===== src/rtl/scan_capture.sv =====
// Receive-side decoder for the 4-digit multiplexed display scan: settles each
// (enable, segment) pair, decodes it to BCD and publishes complete frames.

module bcd_seg (
  input  logic [3:0]  bcd,
  output logic [14:0] seg
);
  always_comb begin
    seg = 15'h0000;
    case (bcd)
      4'd0: seg = 15'h0E3F;
      4'd1: seg = 15'h0006;
      4'd2: seg = 15'h105B;
      4'd3: seg = 15'h104F;
      4'd4: seg = 15'h1066;
      4'd5: seg = 15'h106D;
      4'd6: seg = 15'h107D;
      4'd7: seg = 15'h0807;
      4'd8: seg = 15'h107F;
      4'd9: seg = 15'h106F;
      default: seg = 15'h0000;
    endcase
  end
endmodule

module scan_capture #(
  parameter int SETTLE  = 4,
  parameter int TIMEOUT = 65536
) (
  input  logic        clk,
  input  logic        rst,
  input  logic [3:0]  wh_light,
  input  logic [14:0] display,
  output logic [3:0]  digit0,
  output logic [3:0]  digit1,
  output logic [3:0]  digit2,
  output logic [3:0]  digit3,
  output logic        frame_valid,
  output logic [7:0]  err_cnt,
  output logic        stale
);

  localparam int STW = $clog2(TIMEOUT + 1);
  localparam logic [3:0]     SETTLE_LAST = 4'(SETTLE - 1);
  localparam logic [3:0]     SETTLE_HIT  = 4'(SETTLE - 2);
  localparam logic [STW-1:0] STALE_MAX   = STW'(TIMEOUT);

  logic [14:0] seg_ref [10];

  for (genvar g = 0; g < 10; g++) begin : g_ref
    bcd_seg u_ref (
      .bcd (4'(g)),
      .seg (seg_ref[g])
    );
  end

  logic [3:0] n_match;
  logic [3:0] dec_val;
  logic       dec_valid;

  always_comb begin
    n_match = 4'd0;
    dec_val = 4'd0;
    for (int i = 0; i < 10; i++) begin
      if (display == seg_ref[i]) begin
        n_match = n_match + 4'd1;
        dec_val = 4'(i);
      end
    end
    dec_valid = (n_match == 4'd1);
  end

  logic [3:0] en_oh;
  logic       en_legal;

  always_comb begin
    en_oh    = 4'b0000;
    en_legal = 1'b0;
    case (wh_light)
      4'b1110: begin en_oh = 4'b0001; en_legal = 1'b1; end
      4'b1101: begin en_oh = 4'b0010; en_legal = 1'b1; end
      4'b1011: begin en_oh = 4'b0100; en_legal = 1'b1; end
      4'b0111: begin en_oh = 4'b1000; en_legal = 1'b1; end
      default: begin en_oh = 4'b0000; en_legal = 1'b0; end
    endcase
  end

  logic [18:0]    pair_q, pair_d;
  logic [3:0]     cnt_q, cnt_d;
  logic           accepted_q, accepted_d;
  logic [3:0]     mask_q, mask_d;
  logic [3:0]     shadow_q [4];
  logic [3:0]     shadow_d [4];
  logic [3:0]     digit_q [4];
  logic [3:0]     digit_d [4];
  logic           frame_valid_q, frame_valid_d;
  logic [7:0]     err_q, err_d;
  logic [STW-1:0] stale_cnt_q, stale_cnt_d;
  logic           stale_q, stale_d;

  logic same;
  logic accept_hit;
  logic accept;
  logic frame_now;

  always_comb begin
    pair_d     = {wh_light, display};
    same       = (pair_d == pair_q);
    accept_hit = same && (cnt_q == SETTLE_HIT) && !accepted_q;
    // Illegal enables still consume the dwell so they can never be accepted later.
    accept     = accept_hit && en_legal;
    frame_now  = (mask_q == 4'b1111);

    if (!same)                    cnt_d = 4'd0;
    else if (cnt_q != SETTLE_LAST) cnt_d = cnt_q + 4'd1;
    else                          cnt_d = cnt_q;

    accepted_d = same ? (accepted_q | accept_hit) : 1'b0;

    shadow_d = shadow_q;
    digit_d  = digit_q;
    err_d    = err_q;
    mask_d   = frame_now ? 4'b0000 : mask_q;

    if (frame_now) digit_d = shadow_q;

    if (accept) begin
      if (dec_valid) begin
        mask_d = mask_d | en_oh;
        for (int d = 0; d < 4; d++) begin
          if (en_oh[d]) shadow_d[d] = dec_val;
        end
      end else if (err_q != 8'hFF) begin
        err_d = err_q + 8'd1;
      end
    end

    frame_valid_d = frame_now;

    if (frame_now)                  stale_cnt_d = '0;
    else if (stale_cnt_q != STALE_MAX) stale_cnt_d = stale_cnt_q + 1'b1;
    else                            stale_cnt_d = stale_cnt_q;
    stale_d = !frame_now && (stale_cnt_d == STALE_MAX);
  end

  always_ff @(posedge clk) begin
    if (rst) begin
      pair_q        <= '1;
      cnt_q         <= 4'd0;
      accepted_q    <= 1'b0;
      mask_q        <= 4'b0000;
      for (int d = 0; d < 4; d++) begin
        shadow_q[d] <= 4'd0;
        digit_q[d]  <= 4'd0;
      end
      frame_valid_q <= 1'b0;
      err_q         <= 8'd0;
      stale_cnt_q   <= '0;
      stale_q       <= 1'b0;
    end else begin
      pair_q        <= pair_d;
      cnt_q         <= cnt_d;
      accepted_q    <= accepted_d;
      mask_q        <= mask_d;
      shadow_q      <= shadow_d;
      digit_q       <= digit_d;
      frame_valid_q <= frame_valid_d;
      err_q         <= err_d;
      stale_cnt_q   <= stale_cnt_d;
      stale_q       <= stale_d;
    end
  end

  assign digit0      = digit_q[0];
  assign digit1      = digit_q[1];
  assign digit2      = digit_q[2];
  assign digit3      = digit_q[3];
  assign frame_valid = frame_valid_q;
  assign err_cnt     = err_q;
  assign stale       = stale_q;

endmodule


===== config.mk =====
export PLATFORM = asap7
export DESIGN_NAME = scan_capture
export DESIGN_NICKNAME = d
export VERILOG_FILES = /design/src/rtl/scan_capture.sv
export SDC_FILE = /design/constraint.sdc
export NUM_CORES = 1
export LEC_CHECK = 0
export BUFFER_PORTS_ARGS = -buffer_cell BUFx2_ASAP7_75t_R
export CAP_MARGIN = 20
export CORE_ASPECT_RATIO = 0.8
export CORE_MARGIN = 1
export CORE_UTILIZATION = 50
export CORNER = WC
export DETAILED_ROUTE_END_ITERATION = 10
export GPL_TIMING_DRIVEN = 0
export PLACE_DENSITY = 0.71
export SETUP_SLACK_MARGIN = 2.0
export SYNTH_ARGS = -nofsm -noshare
export SYNTH_HDL_FRONTEND = slang
export SYNTH_SLANG_ARGS = --single-unit

===== constraint.sdc =====
# times in ps, capacitances in fF
create_clock -name clk -period 736 [get_ports clk]
set_clock_uncertainty 10 [all_clocks]
set_input_delay 73.6 -clock clk [delete_from_list [all_inputs] [get_ports clk]]
set_output_delay 73.6 -clock clk [all_outputs]
set_load 1 [all_outputs]

===== asap7_excerpts/config.mk =====
# From asap7/config.mk (excerpt)
# The design's config.mk overrides what is set with ?=.
export DONT_USE_CELLS          = *x1p*_ASAP7* *xp*_ASAP7*
export DONT_USE_CELLS          += SDF* ICG*
export PLACE_DENSITY ?= 0.60
export MIN_ROUTING_LAYER       ?= M2
export MIN_CLK_ROUTING_LAYER   ?= M4
export MAX_ROUTING_LAYER       ?= M7

===== asap7_excerpts/tech.lef =====
# From asap7/lef/asap7_tech_1x_201209.lef (excerpt)
LAYER M2
  TYPE ROUTING ;
  DIRECTION HORIZONTAL ;
  WIDTH 0.018 ;
  PITCH 0.045 0.036 ;
END M2
LAYER M3
  TYPE ROUTING ;
  DIRECTION VERTICAL ;
  PITCH 0.036 ;
  WIDTH 0.018 ;
END M3
LAYER M4
  TYPE ROUTING ;
  DIRECTION HORIZONTAL ;
  PITCH 0.048 ;
  WIDTH 0.024 ;
END M4
LAYER M5
  TYPE ROUTING ;
  DIRECTION VERTICAL ;
  PITCH 0.048 ;
  WIDTH 0.024 ;
END M5
LAYER M6
  TYPE ROUTING ;
  DIRECTION HORIZONTAL ;
  PITCH 0.064 ;
  WIDTH 0.032 ;
END M6
LAYER M7
  TYPE ROUTING ;
  DIRECTION VERTICAL ;
  PITCH 0.064 ;
  WIDTH 0.032 ;
  TYPE ROUTING ;
  DIRECTION VERTICAL ;
END M7
# From asap7/lef/asap7sc7p5t_28_R_1x_220121a.lef (excerpt)
SITE asap7sc7p5t
  CLASS CORE ;
  SIZE 0.054 BY 0.270 ;
END asap7sc7p5t

===== asap7_excerpts/setRC.tcl =====
# From asap7/setRC.tcl (excerpt)
# kohm/um and fF/um, for estimates until the routed wires are extracted.
set_layer_rc -layer M2 -resistance 4.62311E-02 -capacitance 1.84542E-01
set_layer_rc -layer M3 -resistance 3.63251E-02 -capacitance 1.53955E-01
set_layer_rc -layer M4 -resistance 2.03083E-02 -capacitance 1.89434E-01
set_layer_rc -layer M5 -resistance 1.93005E-02 -capacitance 1.71593E-01
set_layer_rc -layer M6 -resistance 1.18619E-02 -capacitance 1.76146E-01
set_layer_rc -layer M7 -resistance 1.25311E-02 -capacitance 1.47030E-01
set_wire_rc -signal -resistance 3.23151E-02 -capacitance 1.73323E-01
set_wire_rc -clock -resistance 5.13971E-02 -capacitance 1.44549E-01

===== asap7_excerpts/cells.lib =====
/* Excerpt of the cell library that the flow read, with its values unchanged. Cells: for some kinds
   of gate, the type with the most total area after synthesis (run 1). Some cells of the worst setup
   path after layout (run 1) are included. Delay tables are given for some arcs of that path. Units
   and nominal conditions, the same in each file, are given once. Other cells, attributes and tables
   are omitted. */
/* asap7/lib/NLDM/asap7sc7p5t_SEQ_RVT_SS_nldm_220123.lib */
library (asap7sc7p5t_SEQ_RVT_SS_nldm_220123) {
  delay_model : table_lookup;
  capacitive_load_unit (1,ff);
  leakage_power_unit : "1pW";
  time_unit : "1ps";
  voltage_unit : "1V";
  input_threshold_pct_fall : 50;
  input_threshold_pct_rise : 50;
  nom_temperature : 100;
  nom_voltage : 0.63;
  output_threshold_pct_fall : 50;
  output_threshold_pct_rise : 50;
  slew_lower_threshold_pct_fall : 10;
  slew_lower_threshold_pct_rise : 10;
  slew_upper_threshold_pct_fall : 90;
  slew_upper_threshold_pct_rise : 90;
  operating_conditions (PVT_0P63V_100C) {
    process : 1;
    temperature : 100;
    voltage : 0.63;
  }
  cell (DFFHQNx1_ASAP7_75t_R) {
    area : 0.2916;
    leakage_power () {
      value : 3148.24;
    }
    pin (QN) {
      direction : output;
      function : "IQN";
    }
    pin (CLK) {
      direction : input;
      capacitance : 0.446638;
    }
    pin (D) {
      direction : input;
      capacitance : 0.524726;
    }
    ff (IQN,IQNN) {
      clocked_on : "CLK";
      next_state : "!D";
    }
  }
}
/* asap7/lib/NLDM/asap7sc7p5t_SIMPLE_RVT_SS_nldm_211120.lib.gz */
library (asap7sc7p5t_SIMPLE_RVT_SS_nldm_211120) {
  lu_table_template (delay_template_7x7_x1) {
    variable_1 : input_net_transition;
    variable_2 : total_output_net_capacitance;
  }
  cell (AND3x1_ASAP7_75t_R) {
    area : 0.08748;
    leakage_power () {
      value : 1507.8;
    }
    pin (Y) {
      direction : output;
      function : "(A * B * C)";
    }
    pin (A) {
      direction : input;
      capacitance : 0.548668;
    }
    pin (B) {
      direction : input;
      capacitance : 0.511133;
    }
    pin (C) {
      direction : input;
      capacitance : 0.510343;
    }
  }
  cell (AND4x2_ASAP7_75t_R) {
    area : 0.11664;
    pin (Y) {
      direction : output;
      function : "(A * B * C * D)";
      timing () {
        related_pin : "C";
        timing_sense : positive_unate;
        timing_type : combinational;
        cell_rise (delay_template_7x7_x1) {
          index_1 ("5, 10, 20, 40, 80, 160, 320");
          index_2 ("1.44, 2.88, 5.76, 11.52, 23.04, 46.08, 92.16");
          values ( \
            "51.4908, 58.8839, 70.9544, 91.594, 129.605, 203.815, 351.543", \
            "52.7372, 60.1475, 72.2193, 92.842, 130.869, 205.074, 352.81", \
            "54.8597, 62.2487, 74.3308, 94.9729, 132.991, 207.206, 354.929", \
            "58.8038, 66.2032, 78.2131, 98.842, 136.881, 211.103, 358.829", \
            "66.1564, 73.651, 85.6577, 106.33, 144.343, 218.542, 366.267", \
            "78.2242, 85.9686, 98.3926, 119.434, 157.813, 232.082, 379.784", \
            "96.9872, 105.18, 118.255, 139.748, 178.368, 253.05, 400.93" \
          );
        }
      }
    }
    pin (A) {
      direction : input;
      capacitance : 0.551918;
    }
    pin (B) {
      direction : input;
      capacitance : 0.510145;
    }
    pin (C) {
      direction : input;
      capacitance : 0.506516;
    }
    pin (D) {
      direction : input;
      capacitance : 0.524189;
    }
  }
  cell (NAND2x1_ASAP7_75t_R) {
    area : 0.08748;
    leakage_power () {
      value : 1019.9;
    }
    pin (Y) {
      direction : output;
      function : "(!A) + (!B)";
    }
    pin (A) {
      direction : input;
      capacitance : 0.924899;
    }
    pin (B) {
      direction : input;
      capacitance : 0.924444;
    }
  }
  cell (OR3x2_ASAP7_75t_R) {
    area : 0.10206;
    pin (Y) {
      direction : output;
      function : "(A) + (B) + (C)";
      timing () {
        related_pin : "C";
        timing_sense : positive_unate;
        timing_type : combinational;
        cell_fall (delay_template_7x7_x1) {
          index_1 ("5, 10, 20, 40, 80, 160, 320");
          index_2 ("1.44, 2.88, 5.76, 11.52, 23.04, 46.08, 92.16");
          values ( \
            "54.246, 60.6781, 70.7843, 87.528, 117.167, 173.622, 285.458", \
            "55.4343, 61.8733, 71.9907, 88.7301, 118.362, 174.826, 286.665", \
            "57.408, 63.8102, 73.986, 90.7058, 120.346, 176.816, 288.666", \
            "61.0422, 67.4627, 77.6124, 94.3507, 123.998, 180.49, 292.306", \
            "67.6823, 74.1818, 84.3856, 101.16, 130.824, 187.266, 299.067", \
            "77.2637, 84.1184, 94.793, 112.025, 142.179, 198.832, 310.489", \
            "91.6862, 99.0085, 110.086, 127.999, 158.798, 215.857, 328.16" \
          );
        }
      }
    }
    pin (A) {
      direction : input;
      capacitance : 0.54974;
    }
    pin (B) {
      direction : input;
      capacitance : 0.50876;
    }
    pin (C) {
      direction : input;
      capacitance : 0.538296;
    }
  }
  cell (XNOR2x2_ASAP7_75t_R) {
    area : 0.16038;
    leakage_power () {
      value : 3279.96;
    }
    pin (Y) {
      direction : output;
      function : "(A * B) + (!A * !B)";
    }
    pin (A) {
      direction : input;
      capacitance : 0.902191;
    }
    pin (B) {
      direction : input;
      capacitance : 0.858791;
    }
  }
}

[The excerpt's cells in the synthesized netlist (run 1)]
Instances and area
  DFFHQNx1: count 87, total area 25.369 µm²
  XNOR2x2: count 24, total area 3.849 µm²
  AND3x1: count 36, total area 3.149 µm²
  NAND2x1: count 36, total area 3.149 µm²
  OR3x2: count 2, total area 0.204 µm²
  AND4x2: count 1, total area 0.117 µm²
  other types (26): count 308, total area 27.789 µm²
  total: count 494, total area 63.627 µm²

[Slew, load and delay along the final worst setup path (run 1)]
Loads are pin plus wire capacitance. Wire resistance can move a delay away from a plain table lookup.
Start of the path
  path kind: reg-to-reg
  clock arrival at the launching flip-flop: 97.0 ps
Arcs
  DFFHQNx1: pins CLK -> QN, edge in and out rise -> fall, wire delay to the input 0.0 ps, slew at the input 41.7 ps, output load 4.78 fF, cell delay 115.3 ps
  OR5x2: pins A -> Y, edge in and out fall -> fall, wire delay to the input 0.6 ps, slew at the input 76.7 ps, output load 2.85 fF, cell delay 97.7 ps
  OR3x2: pins B -> Y, edge in and out fall -> fall, wire delay to the input 0.3 ps, slew at the input 40.8 ps, output load 3.76 fF, cell delay 70.1 ps
  OR3x1: pins C -> Y, edge in and out fall -> fall, wire delay to the input 0.4 ps, slew at the input 36.3 ps, output load 1.16 fF, cell delay 52.6 ps
  BUFx6f: pins A -> Y, edge in and out fall -> fall, wire delay to the input 0.1 ps, slew at the input 24.1 ps, output load 5.28 fF, cell delay 32.8 ps
  OR3x2: pins C -> Y, edge in and out fall -> fall, wire delay to the input 0.6 ps, slew at the input 16.8 ps, output load 3.72 fF, cell delay 66.0 ps
  XOR2x2: pins B -> Y, edge in and out fall -> fall, wire delay to the input 0.3 ps, slew at the input 36.4 ps, output load 1.59 fF, cell delay 48.5 ps
  NAND2x1: pins B -> Y, edge in and out fall -> rise, wire delay to the input 0.1 ps, slew at the input 20.2 ps, output load 0.58 fF, cell delay 16.7 ps
  AND4x2: pins C -> Y, edge in and out rise -> rise, wire delay to the input 0.1 ps, slew at the input 27.3 ps, output load 0.69 fF, cell delay 52.4 ps
End of the path
  arrival: 651.6 ps
  data required time: 801.0 ps
  slack: 149.4 ps

==> results of run 1 <==
==> worst paths after layout <==
path / endpoint / slack, ps / cells past startpoint
setup reg to reg: stale / 149 / 8
hold / removal: pair_q[12] / 10 / 2
setup / recovery: stale / 149 / 8
hold reg to reg: mask_q[2] / 91 / 2
==> sequential cells by signal, indices dropped and copies added (netlist names), 8 cells and up <==
register and flops:
pair_q 19, err_cnt 8, stale_cnt_q 17, shadow_q 16
==> routing by layer <==
metal	vias to the layer above	wire, um	track usage (%)
M1	1760	-	-
M2	2220	445	17.5
M3	199	509	14.7
M4	34	90	3.72
M5	0	23	1.66
M6	0	0	0
M7	-	0	0
==> timing repair <==
item	4_1_cts	5_1_grt
setup buffers	0	0
resized for setup	0	0
endpoints found under the hold margin	0	4
hold buffers	0	4
setup endpoints to repair	0	0
==> area by class of cell <==
cell class | count | area (um^2) | share of cell area, %
plain buffers | 39 | 2.92 | 4.13
clock buffers | 10 | 1.36 | 1.92
clock inverters | 5 | 0.481 | 0.681
inverters | 61 | 2.67 | 3.77
multi-input cells | 307 | 32.7 | 46.2
flip-flops and latches | 87 | 25.4 | 35.9
well taps | 74 | 2.16 | 3.05
repair buffers | 42 | 3.06 | 4.33
==> cell usage in the layout (no fill, tap or decap), types with 2 or more instances in the layout <==
| master | count |
|---|---|
| DFFHQNx1 | 87 |
| BUFx2 | 80 |
| INVx1 | 61 |
| AND3x1 | 36 |
| NAND2x1 | 36 |
| OR2x2 | 27 |
| AO21x1 | 25 |
| XNOR2x2 | 24 |
| OR3x1 | 23 |
| OA211x2 | 21 |
| OR4x1 | 15 |
| NOR2x1 | 15 |
| AND2x2 | 12 |
| AND4x1 | 10 |
| OA21x2 | 9 |
| BUFx4 | 9 |
| NOR3x1 | 7 |
| AND5x1 | 7 |
| OAI21x1 | 7 |
| OR5x1 | 6 |
| XOR2x2 | 6 |
| AO211x2 | 5 |
| NAND3x1 | 3 |
| AOI21x1 | 2 |
| OR5x2 | 2 |
| OR3x2 | 2 |
| OR2x4 | 2 |
| INVx6 | 2 |
| INVx3 | 2 |
==> cells by family after synthesis <==
family,share of synthesized area (%)
XOR/XNOR,7.56
buffers and inverters,8.78
AO/OA/AOI/OAI,12.6
AND/OR/NAND/NOR,31.2
flip-flops,39.9
==> metrics by stage <==
step           instance area [um^2]  hold slack, ps  utilization, %
6_report                       70.7            9.74            56.2
5_1_grt                        70.7            2.53            56.2
2_1_floorplan                  63.6            80.6               -
3_3_place_gp                   68.6            89.0            54.5
4_1_cts                        70.4            2.66            56.0
3_5_place_dp                   68.6            90.5            54.5
==> report_power, final <==
| part | internal [W] | leakage, nW | switching, W |
|---|---|---|---|
| registers | 0.000110 | 234 | 0.000000993 |
| clock network | 0.0000312 | 32.9 | 0.0000392 |
| logic | 0.00000879 | 650 | 0.00000847 |
| total | 0.000150 | 917 | 0.0000487 |
==> worst reg2reg max path: cells and delay by family, from the launching register on <==
kind / cells / stage delay [ps]
buf+inv: 1 / 33
simple gates: 6 / 358
flops: 1 / 115
xor+xnor: 1 / 49
==> metrics.cfg, run 1 <==
[floorplanning]
die_height_um = 12.1
rows = 37
start_util_pct = 50.6
core_um2 = 126
die_width_um = 14.6
io_pins = 47
die_area_um2 = 177

[setup_path]
crit_fanout = 6
worst-path-buf-inv = 1
crit_top_cell = OR3x2
setup.worst_path.class = reg -> reg
end_kind = flip-flop
critPathArrivalTime_ps = 652
cp_top_family = simple AND/OR/NAND/NOR gates
crit_path_start = stale_cnt_q[0]
critPathSlowestCell = DFFHQNx1
max_stage_delay_ps = 115
crit-reg2reg-launch = stale_cnt_q[0]
required_ps = 801
crit_chain = OR5x2 -> OR3x2 -> OR3x1 -> BUFx6f -> OR3x2 -> XOR2x2 -> NAND2x1 -> AND4x2
startpoint_type = flip-flop

[grt]
first_global_vias = 3956
grt_overflow = 0
grt_usage_pct = 7.64
grt_max_degree = 16
grt_pass1_wl_mm = 1.76

[yosys]
ys_ff_latch = 87
yosysWarningCount = 1
yosysTopAreaCell = DFFHQNx1
ys_seq_area_share_pct = 39.9
synth.avg_cell_area_um2 = 0.129
synth_commonest_cells = DFFHQNx1 (87), INVx1 (61), BUFx2 (38)
synth.most_common_cell = DFFHQNx1
ys.flop_type = DFFHQNx1
synthesis.nets = 515
post_synth_num_cell_types = 32
synth_top_area_share_pct = 39.9
syn-instance-count = 494
ys_async_sr_fraction_pct = 0
syn_area_um2 = 63.6
synth_top_cells_by_area = DFFHQNx1 (40%), XNOR2x2 (6.0%), AND3x1 (4.9%), NAND2x1 (4.9%), BUFx2 (4.4%)

[power_and_ir_drop]
p_total_w = 0.000200
ir_worst_vdd_uv = 1040
p_per_area_mw_per_mm2 = 2830
p_leak_nw = 917

[timing]
fin_setup_tns_ps = 0
hold_viol_final = 0
slew_violations = 0
setup_ws_ps = 149
finalCriticalPeriod_ps = 587
relSlewSlack_pct = 68.1
setup-violations-final = 0
rsz0062_at_grt = no
min_period_over_period_pct = 79.7
worstMarginPinSlew_ps = 102
fmaxAchievable_ghz = 1.70

[outcome]
status = finished, final reports clean

[final_layout]
area_delta_synth_final_pct = 11.1
diodes = 0
fillCellCount = 668
instances_no_fill = 625
layout-drive-gt1-share_pct = 38.1
layout.nets = 568

[route]
via_per_inst = 6.74
via_count = 4213
final_antenna_net_count = 0
finalWirelength_mm = 1.07
dr.pass1.iters = 3
drc = 0
wire_per_inst_um = 1.71
drt_iter0_drc = 76

[cts]
cts_root_buf = BUFx4
cts_buffers = 9
htreeDepth = 3
cts_tree = built
clock_sinks = 87
insertion_delay_ps = 96
clk_path_buf_depth = 2
clk_pin_slew_ps = 42

[placement]
pre_cts_ws_ps = 156
numPortBuffers = 38
dp_cells = 606
dp_hpwl_um = 817
place_congestion = 0.546

[job]
drv_cap = 0

[worst_hold_path]
hold_class = in -> reg
hp-start = display[12]

Note: power is estimated with default switching activity, not from simulation.
==> run 2: changes to the inputs <==
clock period = 555 ps   (was 736 ps; I/O delays follow)
==> run 2 against run 1 <==
Final area increased by 2.8%. Sequential power increased by 32%. Flip-flop and latch count unchanged. Critical path depth unchanged. Hold slack got worse by 2.4 ps. Sequential share of layout area decreased by 0.99 points. Count of clock-buffer cells in the layout increased by 4. Clock power increased by 53%. Power increased by 40%. Global-route usage increased by 0.18 points. Core utilization increased by 1.6 points.
==> metrics.cfg, run 2 (same netlist as run 1, synthesis figures left out) <==
[grt]
grt_pass1_wl_mm = 1.80  ; +2.3%
first_global_vias = 3994  ; +0.96%
grt_usage_pct = 7.83  ; +0.18 points
grt_max_degree = 15  ; -1
grt_overflow = 0  ; unchanged

[setup_path]
required_ps = 621  ; -180 ps
rr_endpoint = stale
end_kind = flip-flop
critPathSlowestCell = OR5x2
crit_chain = OR5x2 -> OR3x2 -> OR3x1 -> BUFx6f -> OR3x2 -> XOR2x2 -> NAND2x1 -> AND4x2
startpoint_type = flip-flop
crit_top_cell = OR3x2
rr_worst_depth = 8  ; unchanged
setup.worst_path.class = reg -> reg
rrSetupSlack_ps = 13  ; -136 ps
crit-reg2reg-launch = stale_cnt_q[0]
critPathArrivalTime_ps = 607  ; -44 ps
crit_fanout = 6  ; unchanged
max_stage_delay_ps = 98  ; -17 ps

[floorplanning]
die_height_um = 12.1  ; unchanged
die_area_um2 = 177  ; unchanged
rows = 37  ; unchanged
io_pins = 47  ; unchanged
start_util_pct = 50.6  ; unchanged
core_um2 = 126  ; unchanged
die_width_um = 14.6  ; unchanged

[timing]
rsz0062_at_grt = no
min_period_over_period_pct = 97.6  ; +18 points
worstMarginPinSlew_ps = 107  ; +4.46 ps
hold_viol_final = 0  ; unchanged
setup-violations-final = 0  ; unchanged
relSlewSlack_pct = 66.7  ; -1.4 points
finalCriticalPeriod_ps = 542  ; -44.9 ps
slew_violations = 0  ; unchanged
fmaxAchievable_ghz = 1.85  ; +8.3%

[final_layout]
fillCellCount = 639  ; -4.3%
area_delta_synth_final_pct = 14.3
largest_reg_flops = 19  ; unchanged
layout_commonest_cell = BUFx2
multi_input_area_um2 = 32.7  ; unchanged
diodes = 0  ; unchanged
layout-drive-gt1-share_pct = 40.6  ; +2.5 points
instances_no_fill = 648  ; +3.7%
final_cell_area_um2 = 72.7  ; +2.8%
reg.largest.list = pair_q x19, stale_cnt_q x17, shadow_q x16
layout.nets = 590  ; +3.9%
largest-register = pair_q
final_cell_mix = BUFx2 (104), DFFHQNx1 (87), INVx1 (61)
final_util_pct = 57.8  ; +1.6 points
seq_area_um2 = 25.4  ; unchanged

[route]
via_count = 4312  ; +2.3%
dr.pass1.iters = 3  ; unchanged
finalWirelength_mm = 1.09  ; +2.2%
wire_per_inst_um = 1.68  ; -1.5%
drc = 0  ; unchanged
via_per_inst = 6.65  ; -1.3%
final_antenna_net_count = 0  ; unchanged
drt_iter0_drc = 116  ; +53%

[cts]
clk_pin_slew_ps = 40  ; -2 ps
htreeDepth = 3  ; unchanged
clk_path_buf_depth = 2  ; unchanged
cts_buffers = 9  ; unchanged
clock_sinks = 87  ; unchanged
insertion_delay_ps = 96  ; about the same
cts_tree = built
cts_resized = 0  ; unchanged
cts_root_buf = BUFx4

[placement]
dp_hpwl_um = 821  ; +0.42%
dp_cells = 606  ; unchanged
numPortBuffers = 38  ; unchanged
place_congestion = 0.552  ; +1.2%
placed_cell_area_um2 = 68.6  ; unchanged

[worst_hold_path]
hold_class = in -> reg
min_path_cells = 2  ; unchanged
hold_end = pair_q[18]
hp-start = wh_light[3]

[power_and_ir_drop]
p_leak_nw = 950  ; +3.7%
p_total_w = 0.000281  ; +40%
p_per_area_mw_per_mm2 = 3870  ; +37%
ir_worst_vdd_uv = 1460  ; +40%

[outcome]
status = finished, final reports clean

[job]
drv_cap = 0  ; unchanged

run 2: changes by cell type in the layout (fill, tap and decap cells not counted):
cell | before | now
BUFx2 | 80 | 104
BUFx24 | 1 | 2
BUFx4f | 0 | 1
INVx3 | 2 | 1
INVx5 | 1 | 0
INVx6 | 2 | 1
run 2: final cells by class:
cell class	instances	share of cell area, %
tap	74	2.97
clock inverter	2	0.261
timing repair buffer	64	6.42
clock buffer	14	2.83
buffer	39	4.01
multi-input combinational	307	44.9
sequential	87	34.9
inverter	61	3.67
run 2: layer usage:
layer | up-vias | wire length, um | track usage, %
M1 | 1805 | - | -
M2 | 2301 | 475 | 18.3
M3 | 178 | 508 | 14.8
M4 | 28 | 88 | 3.70
M5 | 0 | 18 | 1.61
M6 | 0 | 0 | 0
M7 | - | 0 | 0
run 2: report_power, final:
group / internal (W) / switching (W) / total (W)
Combinational: 0.0000129 / 0.0000122 / 0.0000257
Clock: 0.0000580 / 0.0000496 / 0.000108
Sequential: 0.000147 / 0.000000855 / 0.000148
Total: 0.000217 / 0.0000626 / 0.000281
run 2: worst max-delay path: cells and delay by family, from the launching register on:
| kind | cells | cell delay [ps] |
|---|---|---|
| xor+xnor | 1 | 49 |
| buf+inv | 1 | 33 |
| flops | 1 | 87 |
| simple gates | 6 | 342 |
run 2: worst max path at each step:
stage,start,end,slack (ps)
after detailed placement,stale_cnt_q[0],stale,-22
after global placement,stale_cnt_q[0],stale,-21
after CTS,stale_cnt_q[4],stale,10
after global routing,stale_cnt_q[0],stale,3
after floorplan,stale_cnt_q[0],stale,-3
final,stale_cnt_q[0],stale,13
run 2: timing repair:
| item | in CTS | in global routing |
|---|---|---|
| setup buffers | 7 | 2 |
| hold buffers | 14 | 3 |
| endpoints found under the hold margin | 14 | 3 |
| pin swaps | 1 | 2 |
| endpoints found under the setup margin | 2 | 1 |
run 2: stage by stage:
stage | setup slack, ps | setup TNS, ps | hold WS (ps)
3_5_place_dp | -21.7 | -22.4 | 90.3
5_1_grt | 2.80 | 0 | 0.184
3_3_place_gp | -21.3 | -21.3 | 89.7
6_report | 13.3 | 0 | 7.31
2_1_floorplan | -3.45 | -3.45 | 62.5
4_1_cts | 9.78 | 0 | 0.676
